`src/rtl/bool_fn_extractor_pkg.sv`:
```
// Shared definitions for the boolean-function extractor: state encoding and
// the widths of the recovered truth table and sample counter.
package bool_fn_extractor_pkg;

   localparam int BFN_W = 4;
   localparam int CNT_W = 8;

   typedef enum logic [1:0] {
      IDLE    = 2'd0,
      COLLECT = 2'd1,
      DONE    = 2'd2,
      ERROR   = 2'd3
   } state_t;

endpackage

```
`src/rtl/bool_fn_extractor_reduce.sv`:
```
// Per-word reduction: for every select value {b[i],a[i]}, flag whether any bit
// position showed y=1 (hit1) or y=0 (hit0).
module bool_fn_reduce
   import bool_fn_extractor_pkg::*;
#(
   parameter int W = 32
) (
   input  logic [W-1:0]     a,
   input  logic [W-1:0]     b,
   input  logic [W-1:0]     y,
   output logic [BFN_W-1:0] hit0,
   output logic [BFN_W-1:0] hit1
);

   always_comb begin
      hit0 = '0;
      hit1 = '0;
      for (int i = 0; i < W; i++) begin
         if (y[i]) hit1[{b[i], a[i]}] = 1'b1;
         else      hit0[{b[i], a[i]}] = 1'b1;
      end
   end

endmodule

```
`src/rtl/bool_fn_extractor.sv`:
```
// Observes operand/result words of a per-bit 4:1 truth-table unit and recovers
// its 4-bit function code, flagging contradictory observations.
module bool_fn_extractor
   import bool_fn_extractor_pkg::*;
#(
   parameter int W = 32
) (
   input  logic             clk,
   input  logic             reset,
   input  logic             in_valid,
   output logic             in_ready,
   input  logic [W-1:0]     a,
   input  logic [W-1:0]     b,
   input  logic [W-1:0]     y,
   input  logic             finish,
   input  logic             clear,
   output logic             out_valid,
   input  logic             out_ready,
   output logic [BFN_W-1:0] bfn,
   output logic [BFN_W-1:0] known,
   output logic             conflict,
   output logic [CNT_W-1:0] count
);

   function automatic logic [CNT_W-1:0] sat_inc(input logic [CNT_W-1:0] c);
      return (&c) ? c : c + 1'b1;
   endfunction

   state_t             state_p0, state_n;
   logic [BFN_W-1:0]   seen0_p0, seen1_p0, seen0_n, seen1_n;
   logic [CNT_W-1:0]   count_p0, count_n;
   logic [BFN_W-1:0]   hit0, hit1;
   logic               collecting, accept;

   bool_fn_reduce #(.W(W)) u_reduce (
      .a    (a),
      .b    (b),
      .y    (y),
      .hit0 (hit0),
      .hit1 (hit1)
   );

   assign collecting = (state_p0 == IDLE) || (state_p0 == COLLECT);
   assign accept     = in_valid && collecting && !clear;

   // Outputs are forced to their idle values while reset is held.
   assign in_ready  = reset || (collecting && !clear);
   assign out_valid = !reset && !collecting;
   assign bfn       = reset ? '0 : (seen1_p0 & ~seen0_p0);
   assign known     = reset ? '0 : (seen1_p0 | seen0_p0);
   assign conflict  = !reset && (state_p0 == ERROR) && |(seen0_p0 & seen1_p0);
   assign count     = reset ? '0 : count_p0;

   always_ff @(posedge clk) begin
      if (reset) begin
         state_p0 <= IDLE;
         seen0_p0 <= '0;
         seen1_p0 <= '0;
         count_p0 <= '0;
      end else begin
         state_p0 <= state_n;
         seen0_p0 <= seen0_n;
         seen1_p0 <= seen1_n;
         count_p0 <= count_n;
      end
   end

   always_comb begin
      state_n = state_p0;
      seen0_n = seen0_p0;
      seen1_n = seen1_p0;
      count_n = count_p0;
      case (state_p0)
         IDLE, COLLECT: begin
            if (accept) begin
               seen0_n = seen0_p0 | hit0;
               seen1_n = seen1_p0 | hit1;
               count_n = sat_inc(count_p0);
            end
            // Decide on the updated masks so the same-cycle sample is included.
            if (accept || finish) begin
               if (|(seen0_n & seen1_n))                state_n = ERROR;
               else if ((&(seen0_n | seen1_n)) || finish) state_n = DONE;
               else                                      state_n = COLLECT;
            end
         end
         DONE, ERROR: begin
            if (out_ready) begin
               state_n = IDLE;
               seen0_n = '0;
               seen1_n = '0;
               count_n = '0;
            end
         end
         default: state_n = IDLE;
      endcase
      if (clear) begin
         state_n = IDLE;
         seen0_n = '0;
         seen1_n = '0;
         count_n = '0;
      end
   end

endmodule

```
`config.mk`:
```
export PLATFORM = ihp-sg13g2
export DESIGN_NAME = bool_fn_extractor
export DESIGN_NICKNAME = d
export VERILOG_FILES = /design/src/rtl/bool_fn_extractor_pkg.sv /design/src/rtl/bool_fn_extractor_reduce.sv /design/src/rtl/bool_fn_extractor.sv
export SDC_FILE = /design/constraint.sdc
export NUM_CORES = 1
export LEC_CHECK = 0
export BUFFER_PORTS_ARGS = -buffer_cell sg13g2_buf_4
export CAP_MARGIN = 20
export CORE_ASPECT_RATIO = 1.75
export CORE_MARGIN = 18
export CORE_UTILIZATION = 53
export CTS_BUF_LIST = sg13g2_buf_4 sg13g2_buf_8
export DETAILED_ROUTE_END_ITERATION = 7
export PLACE_DENSITY = 0.86
export SYNTH_ARGS = -nofsm -noshare
export SYNTH_HDL_FRONTEND = slang
export SYNTH_SLANG_ARGS = --single-unit
export TNS_END_PERCENT = 100
```
`constraint.sdc`:
```
create_clock -name clk -period 1.3 [get_ports clk]
set_input_delay 0.325 -clock clk [delete_from_list [all_inputs] [get_ports clk]]
set_output_delay 0.325 -clock clk [all_outputs]
set_load 0.03 [all_outputs]
```
; ---- After elaboration in Yosys (flattened, before gate mapping)
; Index checks and enable logic that the tools add are counted.
[totals]
rom_bits = 0
mem_count = 0
inputBits = 102
latch_bits = 0
ramBits = 0
ff_bits = 18
[classes]
n_reduce_logical = 55
n_mux = 147
n_lt_le_gt_ge = 64
addsub = 1
eq_ne = 7
shifts = 0
mul = 0
div = 0
bitwise = 70
[ops]
columns = op, count
row1 = $mux 4, 71
row2 = $or 4x4->4, 66
row3 = $lt 2x3->1 const B, 32
row4 = $demux 1 s2, 32
row5 = $ge 2x1->1 const B, 32
row6 = $logic_and 1x1->1, 38
row7 = $mux 1, 32
row8 = $mux 8, 4
row9 = $pmux 4 s2, 2
row10 = $pmux 8 s2, 1
row11 = $and 4x4->4, 3
row12 = $add 8x1->8 const B, 1
row13 = $mux 2, 4
row14 = $ne 2x2->1 const B, 4
row15 = $reduce_and 8->1, 1
row16 = $reduce_or 4->1, 2
row17 = $reduce_or 2->1, 3
row18 = $eq 2x2->1 const B, 2
row19 = $logic_or 1x1->1, 4
row20 = $not 4->4, 1
row21 = $pmux 2 s2, 1
row22 = $reduce_and 4->1, 1
row23 = $logic_not 1->1, 3
row24 = $reduce_and 3->1, 1
row25 = other kinds (3), 3

; ---- Logic depth before layout (Yosys ltp)
; Gate-level depths: netlist (run 1).
[depth]
word_depth = 77
depth_mapped = 11
ltp_nobuf = 8

; ---- Cells and area by module
; Synthesis (run 1) repeated with hierarchy kept, for this count alone.
[hier_totals]
cells_unflattened = 603
area_unflattened_um2 = 6878.7
[modules_own_cells]
columns = mod, area_per_inst_um2, seq_area_each_um2, cells_per_inst, instances
row1 = bool_fn_reduce, 4736.1, 0.0, 448, 1
row2 = bool_fn_extractor, 2142.5, 881.8, 155, 1

; ---- Worst setup path after synthesis (run 1)
; Ideal clock, no wire load.
[synth_timing]
path_kind = in2reg
startpoint = in b[7]
endpoint = reg state_p0[1]
t_required_ns = 1.177
stages = 9
slack_ns = -0.094
arrival_ns = 1.270
path_cell_list = buf_8 > nor2b_1 > a22oi_1 > nand4_1 > or4_1 > a21o_1 > a22oi_1 > and3_1 > a21oi_2
[synth_between]
elab_chain_len = 64
elab_cells_between_ends = 120
cone_classes = order compare: 2 / mux: 60 / bitwise: 54 / reduce/logical: 4
[synth_lines]
columns = element, line_no
row1 = start: declaration, bool_fn_extractor.sv:13  ; input logic [W-1:0] b,
row2 = $lt 2x3->1 (implied by the code) / $ge 2x1->1 (equally long branches), "bool_fn_extractor_reduce.sv:19, bool_fn_extractor_reduce.sv:20"
row3 = $logic_and 1x1->1 (implied by the code), "bool_fn_extractor_reduce.sv:19, bool_fn_extractor_reduce.sv:20"
row4 = $mux 1 (implied by the code), "bool_fn_extractor_reduce.sv:19, bool_fn_extractor_reduce.sv:20"
row5 = $demux 1 s2 (*), "bool_fn_extractor_reduce.sv:19, bool_fn_extractor_reduce.sv:20"
row6 = $or 4x4->4 (no line), --
row7 = $mux 4, bool_fn_extractor_reduce.sv:19  ; if (y[i]) hit1[{b[i], a[i]}] = 1'b1;
row8 = $or 4x4->4 (no line), --
row9 = $mux 4, bool_fn_extractor_reduce.sv:19
row10 = [48 not listed], --
row11 = $mux 4, bool_fn_extractor.sv:73  ; case (state_p0)
row12 = $or 4x4->4, bool_fn_extractor.sv:83  ; else if ((&(seen0_n | seen1_n)) || finish) state_n = DONE;
row13 = $reduce_and 4->1, bool_fn_extractor.sv:83
row14 = $logic_or 1x1->1, bool_fn_extractor.sv:83
row15 = $mux 2, bool_fn_extractor.sv:83
row16 = $mux 2 (*), bool_fn_extractor.sv:82  ; if (|(seen0_n & seen1_n)) state_n = ERROR;
row17 = $mux 2 (*), bool_fn_extractor.sv:81  ; if (accept || finish) begin
row18 = $pmux 2 s2 (*), bool_fn_extractor.sv:73
row19 = end signal: assignment, bool_fn_extractor.sv:61  ; state_p0 <= state_n;
row20 = end: declaration, bool_fn_extractor.sv:29  ; state_t state_p0, state_n;
; Mark *: on every way between the ends. The rest lies on a longest branch, timed or not. The select of a mux whose other input is x is not followed.
; A chain may end at the register's enable or synchronous reset.

; ---- Worst setup path in the final report (run 1)
[layout_timing]
startpoint = in b[10]
endpoint = reg state_p0[0]
[layout_between]
elab_chain_len = 58
elab_cells_between_ends = 108
cone_classes = order compare: 2 / mux: 54 / bitwise: 48 / reduce/logical: 4
[layout_lines]
columns = element, line_no
row1 = $lt 2x3->1 (implied by the code) / $ge 2x1->1 (equally long branches), "bool_fn_extractor_reduce.sv:19, bool_fn_extractor_reduce.sv:20"
row2 = $logic_and 1x1->1 (implied by the code), "bool_fn_extractor_reduce.sv:19, bool_fn_extractor_reduce.sv:20"
row3 = $mux 1 (implied by the code), "bool_fn_extractor_reduce.sv:19, bool_fn_extractor_reduce.sv:20"
row4 = $demux 1 s2 (*), "bool_fn_extractor_reduce.sv:19, bool_fn_extractor_reduce.sv:20"
row5 = $or 4x4->4 (no line), --
row6 = $mux 4, bool_fn_extractor_reduce.sv:19
row7 = $or 4x4->4 (no line), --
row8 = $mux 4, bool_fn_extractor_reduce.sv:19
row9 = [42 not listed], --
row10 = $mux 4, bool_fn_extractor.sv:73
row11 = $or 4x4->4, bool_fn_extractor.sv:83
row12 = $reduce_and 4->1, bool_fn_extractor.sv:83
row13 = $logic_or 1x1->1, bool_fn_extractor.sv:83
row14 = $mux 2, bool_fn_extractor.sv:83
row15 = $mux 2 (*), bool_fn_extractor.sv:82
row16 = $mux 2 (*), bool_fn_extractor.sv:81
row17 = $pmux 2 s2 (*), bool_fn_extractor.sv:73
; Marked as above.

==> results by group, run 1 <==
Status
  • Status: finished with violations
  • Failing checks: setup timing

Layout
  • Share of layout cells above drive strength 1: 25.5%
  • Synth-to-Final Area Change: 23.7%
  • Non-filler instance count after layout: 826
  • N_diodes: 0
  • Multi-input logic area: 0.00516 mm^2
  • Fill count: 761
  • Storage element area: 882 um^2
  • Nets: 928

Die
  • Tapcells: 0
  • Die Wd: 130 um
  • Placement row count: 43
  • Full die area: 0.0259 mm^2
  • IO Count: 121
  • Die height: 200 um
  • Starting Density: 53.8%
  • Core ar.: 0.0151 mm^2

Drt
  • Antenna Nets Post-Route: 0
  • Vias: 5,728
  • Via-to-Cell Ratio: 6.93
  • Post-Route WL: 24.7 mm
  • DRT iter0 DRCs: 539
  • Wire per inst: 29.9 um
  • First drt pass iteration count: 5
  • Post-route DRC: 0

Synth
  • Yosys Warn Count: 1
  • Unique cell type count in the Yosys netlist: 31
  • Mean Syn Cell Area: 12.6 um^2
  • Leading area contributor after synthesis: buf_8
  • Top cells by count, synth: nand3b_1 (97), buf_8 (70), nor2_1 (69)
  • Top post-synthesis cells by area: buf_8 (20%), nand3b_1 (15%), dfrbpq_1 (11%)
  • Synth Instances: 647
  • Flops & latches, synth: 18
  • Synthesized area: 0.00815 mm^2
  • Yosys top cell area share: 20.3%
  • Dominant register cell in the synthesized netlist: dfrbpq_1
  • Most common cell in the netlist: nand3b_1
  • Register area share after synthesis: 10.8%

Clocking
  • Cts hold-fix bufs: 0
  • TritonCTS clock tree: done
  • Clock sinks: 18
  • Longest Clk Path Bufs: 2
  • Inserted Clock Buffers: 5
  • CTS H-tree lvls: 2
  • Clock root buffer: buf_8
  • Worst skew pair latency: 140 ps
  • Clock slew seen by the registers of the worst setup and hold paths: 30 ps

STA
  • Max-fanout violation count: 0
  • Min Tclk post-route: 1560 ps
  • Final worst setup slack: -260 ps
  • Clk_skew: 2.03 ps
  • Relative slew margins: 88.7%
  • RSZ-0062 raised after global routing: yes
  • Max Freq: 641 MHz
  • Final period util: 120%
  • Slew @ Worst Pin: 284 ps
  • Fin. max-slew vios: 0
  • # setup viols final: 4
  • Final hold viol count: 0

Worst setup path
  • Max Fanout on Critical Path: 8
  • CP bufs+invs: 2
  • Crit path max-delay cell type: or4_1
  • Critical Path End Type: flop
  • Req. time, crit path: 1320 ps
  • CP arrival: 1580 ps
  • Worst setup path class: in2reg
  • Crit path largest cell delay: 260 ps
  • CP Cell Sequence: buf_16 -> nor2b_1 -> a22oi_1 -> nand4_1 -> or4_1 -> buf_1 -> a21oi_1 -> a21oi_2 -> a21o_1 -> a21oi_2
  • Delay-heaviest family, CP: compound AO/OA/AOI/OAI gates
  • CP dominant cell by count: a21oi_2
  • Startpoint Class: input port

Power
  • PD cells: 230 mW/mm^2
  • Final Power: 2.31 mW
  • Peak supply drop: 0.00326 V
  • Leakage power: 407 nW

Global routing
  • Initial antenna violation count: 0
  • GRT Residual Overflow: 0
  • First-pass GRT wire length: 35.8 mm
  • Global Route Usage Sum: 12.6%
  • Number of global-route vias before repair: 5,072
  • Largest net degree at the start of global routing: 9

Place
  • Inst Count DP: 814
  • RD Place Congestion: 0.598
  • Post-DP HPWL: 20.8 mm
  • IO buf count: 120

Hold path
  • Worst hold path class: reg2reg

Flow run
  • Max_cap viols: 0
per-layer routing:
metal,vias up,global-route usage (%),routed length [um]
Metal1,2615,-,-
Metal2,2589,34.7,11300
Metal3,502,13.9,8250
Metal4,22,5.81,5080
Metal5,-,0,36
state kept, by name (all words and copies together), names as in the netlist:
signal / cells
count_p0: 8
seen0_p0: 4
seen1_p0: 4
state_p0: 2
metrics by stage:
step | hold WS [ps] | cell area [um^2] | utilization [%] | setup TNS, ps | setup WS, ps
finish | 311 | 10100 | 66.6 | -539 | -260
global route | 329 | 10100 | 66.6 | -900 | -348
CTS | 304 | 9360 | 61.9 | -387 | -190
detailed placement | 291 | 9030 | 59.7 | -1970 | -418
global placement | 288 | 9030 | 59.7 | -1530 | -357
floorplan | 272 | 8400 | - | -108 | -58.5
layout make-up:
class | instances | area share, %
Multi-Input combinational cell | 481 | 51.2
Timing Repair Buffer | 258 | 35.1
Sequential cell | 18 | 8.75
Inverter | 44 | 2.38
Tie cell | 18 | 1.30
Clock buffer | 5 | 1.17
Clock inverter | 2 | 0.108
timing repair:
item,4_1_cts,5_1_grt
gates resized for setup,22,78
pin swaps,31,42
hold endpoints to repair,0,0
endpoints found under the setup margin,6,11
setup buffers,3,4
where the power goes:
| group | switching [mW] | internal (mW) |
|---|---|---|
| clock network | 0.153 | 0.287 |
| logic | 0.523 | 0.575 |
| registers | 0.00909 | 0.768 |
tightest hold or removal path, delay by kind of cell, from the launching register on:
family | cells | cell delay, ps
flip-flops | 1 | 190
AND/OR/NAND/NOR | 1 | 30
AO/OA/AOI/OAI | 1 | 50
cell usage in the layout, fill, tap and decap left out, types with 8 or more instances in the layout:
master	Yosys	routed
nor2_1	69	62
nor2_2	3	10
buf_1	4	99
nor2b_2	0	8
dfrbpq_1	18	18
buf_2	0	15
nor4_2	0	14
a21oi_2	2	8
nand3_1	33	33
nor3_1	37	33
nand2_1	9	9
tiehi	1	18
nor2b_1	51	43
inv_1	44	46
nand4_1	47	47
buf_4	28	102
buf_8	70	37
nand3b_1	97	97
a22oi_1	54	54
buf_16	1	10
a21oi_1	24	18
and2_1	11	10
path summary, 6_finish.rpt:
kind | cells past startpoint | slack, ps | startpoint | end
max | 10 | -260 | b[10] | state_p0[0]$_SDFFE_PP0P_
min | 2 | 310 | count_p0[7]$_SDFFE_PP0P_ | count_p0[7]$_SDFFE_PP0P_
max reg2reg | 8 | 70 | count_p0[3]$_SDFFE_PP0P_ | count_p0[2]$_SDFFE_PP0P_
min reg2reg | 2 | 310 | count_p0[7]$_SDFFE_PP0P_ | count_p0[7]$_SDFFE_PP0P_
cell families (layout without fill, tap and decap cells):
| logic type | Yosys count | in the layout | share of synthesized area [%] |
|---|---|---|---|
| simple gates | 388 | 388 | 47.7 |
| buf+inv | 147 | 309 | 29.1 |
| compound gates | 87 | 87 | 11.2 |
| flops | 18 | 18 | 10.8 |
| xor+xnor | 5 | 5 | 0.891 |
| other cells | 1 | 18 | 0.0891 |
| mux | 1 | 1 | 0.223 |
Note: power is estimated with default switching activity, not from simulation.
==> run 2, diff against run 1 <==
- ABC_AREA: unset -> 1
- CORE_UTILIZATION: 53 -> 52
==> results by group, run 2 <==
Status
  • Status: finished with violations
  • Failing checks: setup timing

Global routing
  • Largest net degree at the start of global routing: 9
  • Initial antenna violation count: 0
  • Number of global-route vias before repair: 5,491
  • Global Route Usage Sum: 14.1%
  • First-pass GRT wire length: 36.7 mm
  • GRT Residual Overflow: 0

STA
  • Slew @ Worst Pin: 207 ps
  • Min Tclk post-route: 1430 ps
  • Final hold viol count: 0
  • Max-fanout violation count: 0
  • RSZ-0062 raised after global routing: yes
  • Relative slew margins: 91.7%
  • # setup viols final: 2
  • Final worst setup slack: -127 ps
  • Final period util: 110%
  • Fin. max-slew vios: 0
  • Clk_skew: 2.01 ps
  • Max Freq: 701 MHz

Synth
  • Synthesized area: 0.00701 mm^2
  • Most common cell in the netlist: nand3_1
  • Mean Syn Cell Area: 9.18 um^2
  • Unique cell type count in the Yosys netlist: 25
  • Yosys top cell area share: 31.0%
  • Flops & latches, synth: 18
  • Leading area contributor after synthesis: nand3_1
  • Top post-synthesis cells by area: nand3_1 (31%), nand2_1 (20%), dfrbpq_1 (13%)
  • Yosys Warn Count: 1
  • Top cells by count, synth: nand3_1 (239), nand2_1 (192), nor2_1 (98)
  • Dominant register cell in the synthesized netlist: dfrbpq_1
  • Synth Instances: 763
  • Register area share after synthesis: 12.6%

Drt
  • Post-Route WL: 25.2 mm
  • Via-to-Cell Ratio: 6.18
  • Post-route DRC: 0
  • Wire per inst: 24.3 um
  • DRT iter0 DRCs: 828
  • First drt pass iteration count: 5
  • Antenna Nets Post-Route: 0
  • Vias: 6,390

Clocking
  • Worst skew pair latency: 140 ps
  • Longest Clk Path Bufs: 2
  • Clock sinks: 18
  • Inserted Clock Buffers: 5
  • Clock slew seen by the registers of the worst setup and hold paths: 30 ps
  • TritonCTS clock tree: done
  • Clock root buffer: buf_8
  • Cts hold-fix bufs: 0
  • CTS H-tree lvls: 2

Layout
  • Most common cell after layout, fill and taps aside: nand3_1
  • Top reg by flops: count_p0
  • Final instance area: 0.0108 mm^2
  • Storage element area: 889 um^2
  • Largest register FFs: 8
  • Post-layout util: 81.6%
  • Multi-input logic area: 0.00567 mm^2
  • Synth-to-Final Area Change: 53.9%
  • Non-filler instance count after layout: 1,034
  • Regs by FF count: count_p0: 8 flops, seen0_p0: 4 flops, seen1_p0: 4 flops
  • Share of layout cells above drive strength 1: 39.4%
  • Commonest cells after routing, fill and taps aside: nand3_1 (239), nand2_1 (135), buf_4 (110)
  • N_diodes: 0
  • Fill count: 617
  • Nets: 1,136

Die
  • Die Wd: 124 um
  • IO Count: 121
  • Full die area: 0.0235 mm^2
  • Tapcells: 0
  • Starting Density: 53.0%
  • Die height: 190 um
  • Core ar.: 0.0132 mm^2
  • Placement row count: 40

Power
  • Final Power: 2.37 mW
  • Leakage power: 243 nW
  • Peak supply drop: 0.00365 V
  • PD cells: 220 mW/mm^2

Hold path
  • Worst hold path class: reg2reg
  • Hold Crit Depth: 2

Place
  • Inst Count DP: 1,025
  • Post-place setup slack: -335 ps
  • IO buf count: 120
  • RD Place Congestion: 0.572
  • DP Area: 0.00982 mm^2
  • Post-DP HPWL: 21.5 mm

Worst setup path
  • CP arrival: 1460 ps
  • Startpoint Class: input port
  • Reg2Reg Depth: 14
  • Max Fanout on Critical Path: 3
  • Worst setup path class: in2reg
  • Critical Path End Type: flop
  • Req. time, crit path: 1330 ps

Flow run
  • Max_cap viols: 0
-- run 2: cell types whose count changed after synthesis, moves of 53 or more --
| cell | previous run | this run |
|---|---|---|
| buf_8 | 70 | 0 |
| nand3b_1 | 97 | 0 |
| inv_2 | 0 | 93 |
| nand3_1 | 33 | 239 |
| nand2_1 | 9 | 192 |
| a22oi_1 | 54 | 1 |
-- run 2: per-layer routing --
metal | GRT usage [%] | wire [um] | vias up
Metal1 | - | - | 3037
Metal2 | 41.7 | 12500 | 2823
Metal3 | 15.0 | 7980 | 528
Metal4 | 3.67 | 4690 | 2
Metal5 | 0 | 5 | -
-- run 2: report_power, final --
group | total, mW | switching, mW | internal, mW
combinational | 1.14 | 0.635 | 0.506
clock | 0.453 | 0.165 | 0.288
sequential | 0.780 | 0.0100 | 0.770
total | 2.37 | 0.810 | 1.56
-- run 2: kinds of logic after synthesis --
logic type	after synthesis	synth area share, %
buffers and inverters	120	12.3
AO/OA/AOI/OAI	42	5.83
other	1	0.104
AND/OR/NAND/NOR	581	68.9
flip-flops	18	12.6
XOR/XNOR	1	0.207
-- run 2: final timing paths --
| path | slack [ps] | startpoint | endpoint |
|---|---|---|---|
| worst max-delay path | -130 | b[5] | state_p0[0]$_SDFFE_PP0P_ |
| worst min-delay path | 310 | count_p0[1]$_SDFFE_PP0P_ | count_p0[1]$_SDFFE_PP0P_ |
| worst max register to register | 50 | state_p0[1]$_SDFFE_PP0P_ | state_p0[0]$_SDFFE_PP0P_ |
| worst min register to register | 310 | count_p0[1]$_SDFFE_PP0P_ | count_p0[1]$_SDFFE_PP0P_ |
-- run 2: repair_timing --
| item | CTS | global route |
|---|---|---|
| pin swaps | 35 | 70 |
| endpoints found under the setup margin | 2 | 6 |
| setup buffers | 0 | 2 |
| resized for setup | 61 | 109 |
-- run 2: critical path, stage by stage --
cell	delay (ps)
buf_4	70
buf_8	70
nand3_1	70
nand2_1	90
nor2_2	80
nand2_2	60
nor2_2	70
nand2_2	60
nand2_2	50
nand2_2	70
nand2_2	50
nand2_2	70
nand2b_1	110
a21oi_2	70
nor2b_2	40
nor2b_2	50
nor2b_2	30
-- run 2: layout make-up --
type	count	share of cell area [%]
Clock inverter	2	0.101
Inverter	117	8.14
Sequential cell	18	8.24
Multi-Input combinational cell	624	52.6
Tie cell	18	1.21
Timing Repair Buffer	250	28.6
Clock buffer	5	1.09
-- run 2: through the flow --
step	hold WS (ps)	setup TNS, ps
3_3_place_gp	296	-482
6_report	311	-230
2_1_floorplan	282	0
5_1_grt	333	-415
3_5_place_dp	311	-689
4_1_cts	320	-84.5
==> run 3, diff against run 2 <==
- CORE_UTILIZATION: 52 -> 57
- CTS_BUF_LIST: sg13g2_buf_4 sg13g2_buf_8 -> sg13g2_buf_8
- PLACE_DENSITY: 0.86 -> 0.9
- clock period: 1.3 -> 1.5 ns (I/O delays scaled with it)
==> results by group, run 3 (synthesis gave the netlist of run 2 again) <==
Power
  • Leakage power: 197 nW
  • Int Pwr: 1.28 mW
  • Clk pwr share: 19.9%
  • Comb power frac: 44.9%
  • Peak supply drop: 0.00507 V
  • PD cells: 192 mW/mm^2
  • Sw power: 0.640 mW
  • Share of power burned in registers: 35.2%
  • Final Power: 1.92 mW
  • Sw Ratio: 33.3%

Clocking
  • Clock sinks: 18
  • Cts hold-fix bufs: 0
  • Clock root buffer: buf_8
  • Inserted Clock Buffers: 5
  • Longest Clk Path Bufs: 2
  • Clock slew seen by the registers of the worst setup and hold paths: 30 ps
  • Worst skew pair latency: 140 ps
  • TritonCTS clock tree: done
  • CTS H-tree lvls: 2

Layout
  • Synth-to-Final Area Change: 42.6%
  • Storage element area: 882 um^2
  • Multi-input logic area: 0.00540 mm^2
  • Regs by FF count: count_p0: 8 flops, seen0_p0: 4 flops, seen1_p0: 4 flops
  • Top reg by flops: count_p0
  • N_diodes: 0
  • Fill count: 562
  • Nets: 1,118
  • Share of layout cells above drive strength 1: 30.3%
  • Most common cell after layout, fill and taps aside: nand3_1
  • Largest register FFs: 8
  • Commonest cells after routing, fill and taps aside: nand3_1 (239), nand2_1 (178), buf_4 (124)

Worst setup path
  • Crit path max-delay cell type: nand2b_1
  • Delay-heaviest family, CP: simple AND/OR/NAND/NOR gates
  • Startpoint Class: input port
  • R2R setup slack: 160 ps
  • Reg2reg start: state_p0[1]$_SDFFE_PP0P_
  • CP arrival: 1510 ps
  • CP bufs+invs: 3
  • Reg2Reg Depth: 13
  • Req. time, crit path: 1530 ps
  • Max Fanout on Critical Path: 5
  • Worst setup path class: in2reg
  • CP dominant cell by count: nand2_2
  • CP Cell Sequence: buf_4 -> inv_2 -> buf_1 -> nand3_1 -> nand2_2 -> nor2_1 -> nand2_1 -> nor2_2 -> nand2_2 -> nand2_2 -> nand2_2 -> nand2_2 -> nand2_2 -> nand2b_1 -> a21oi_2 -> nor2b_2 -> nor2b_2 -> nor2b_2
  • Critical Path End Type: flop
  • Worst R2R End: state_p0[0]$_SDFFE_PP0P_
  • Crit path largest cell delay: 100 ps

Die
  • Tapcells: 0
  • Die Wd: 120 um
  • Die height: 183 um
  • Full die area: 0.0219 mm^2
  • IO Count: 121
  • Starting Density: 58.4%
  • Core ar.: 0.0120 mm^2
  • Placement row count: 38

STA
  • Clk_skew: 2.10 ps
  • Max-fanout violation count: 0
  • Hold Slack: 317 ps
  • Relative slew margins: 92.1%
  • # setup viols final: 0
  • Final period util: 98.6%
  • Final TNS setup: 0 ps
  • Fin. max-slew vios: 0
  • Max Freq: 676 MHz
  • Min Tclk post-route: 1480 ps
  • Slew @ Worst Pin: 197 ps
  • Final hold viol count: 0

Global routing
  • Initial antenna violation count: 0
  • First-pass GRT wire length: 34.9 mm
  • Number of global-route vias before repair: 5,375
  • Largest net degree at the start of global routing: 9
  • Global Route Usage Sum: 14.4%
  • GRT Residual Overflow: 0

Drt
  • Post-route DRC: 0
  • Vias: 6,103
  • DRT iter0 DRCs: 783
  • Via-to-Cell Ratio: 6.01
  • First drt pass iteration count: 5
  • Antenna Nets Post-Route: 0
  • Post-Route WL: 23.5 mm
  • Wire per inst: 23.2 um

Hold path
  • Hold path start: count_p0[6]$_SDFFE_PP0P_
  • WHS Endpoint: count_p0[7]$_SDFFE_PP0P_
  • Hold Crit Depth: 2
  • Worst hold path class: reg2reg

Flow run
  • Max_cap viols: 0

Place
  • RD Place Congestion: 0.550
  • Post-DP HPWL: 21.0 mm
  • IO buf count: 120

Status
  • Status: complete, no violations
==> run 3: area by class of cell <==
type	count	share of cell area [%]
Clock buffer	5	1.18
Clock inverter	2	0.109
Inverter	117	8.45
Multi-Input combinational cell	624	54.1
Sequential cell	18	8.83
Tie cell	18	1.31
Timing Repair Buffer	232	26.1
==> run 3: tightest hold or removal path: cells and delay by family, from the launching register on <==
kind | cells | cell delay, ps
and+or+nand+nor | 1 | 40
DFF | 1 | 180
AOI/OAI and AO/OA | 1 | 50
==> run 3: metrics by stage <==
step,setup WS (ps),cells,instance area (um^2),utilization (%)
after floorplan,92.9,780,7130,-
after global placement,-109,1009,9690,80.8
after detailed placement,-142,1009,9690,80.8
after CTS,7.45,1016,9820,81.9
after global routing,-47.2,1016,9990,83.3
final,20.3,1016,9990,83.3
==> run 3: power by group through the flow <==
stage          clock [mW]  sequential [mW]  combinational [mW]
4_1_cts             0.387            0.676               0.813
6_report            0.383            0.676               0.862
5_1_grt             0.410            0.677               0.937
3_3_place_gp            0            0.680               0.780
2_1_floorplan           0            0.678               0.373
3_5_place_dp            0            0.681               0.810
==> run 3: how the worst max path moves through the flow <==
stage	start	endpoint	slack, ps	depth (start not counted)
global placement	b[20]	state_p0[0]$_SDFFE_PP0P_	-110	17
CTS	b[20]	state_p0[0]$_SDFFE_PP0P_	7	17
floorplan	reset	conflict	90	4
finish	y[29]	state_p0[0]$_SDFFE_PP0P_	20	18
detailed placement	b[20]	state_p0[0]$_SDFFE_PP0P_	-140	17
global route	y[27]	state_p0[0]$_SDFFE_PP0P_	-50	18
==> run 3: layer usage <==
layer   track usage [%]  vias up  wire length, um
Metal1                -     2996                -
Metal2             42.2     2629            12200
Metal3             15.7      476             7370
Metal4             3.06        2             4000
Metal5                0        -               12
==> run 3: timing repair <==
action,CTS,global route
setup endpoints to repair,0,2
resized for setup,0,42
hold endpoints to repair,0,0
setup buffers,0,1
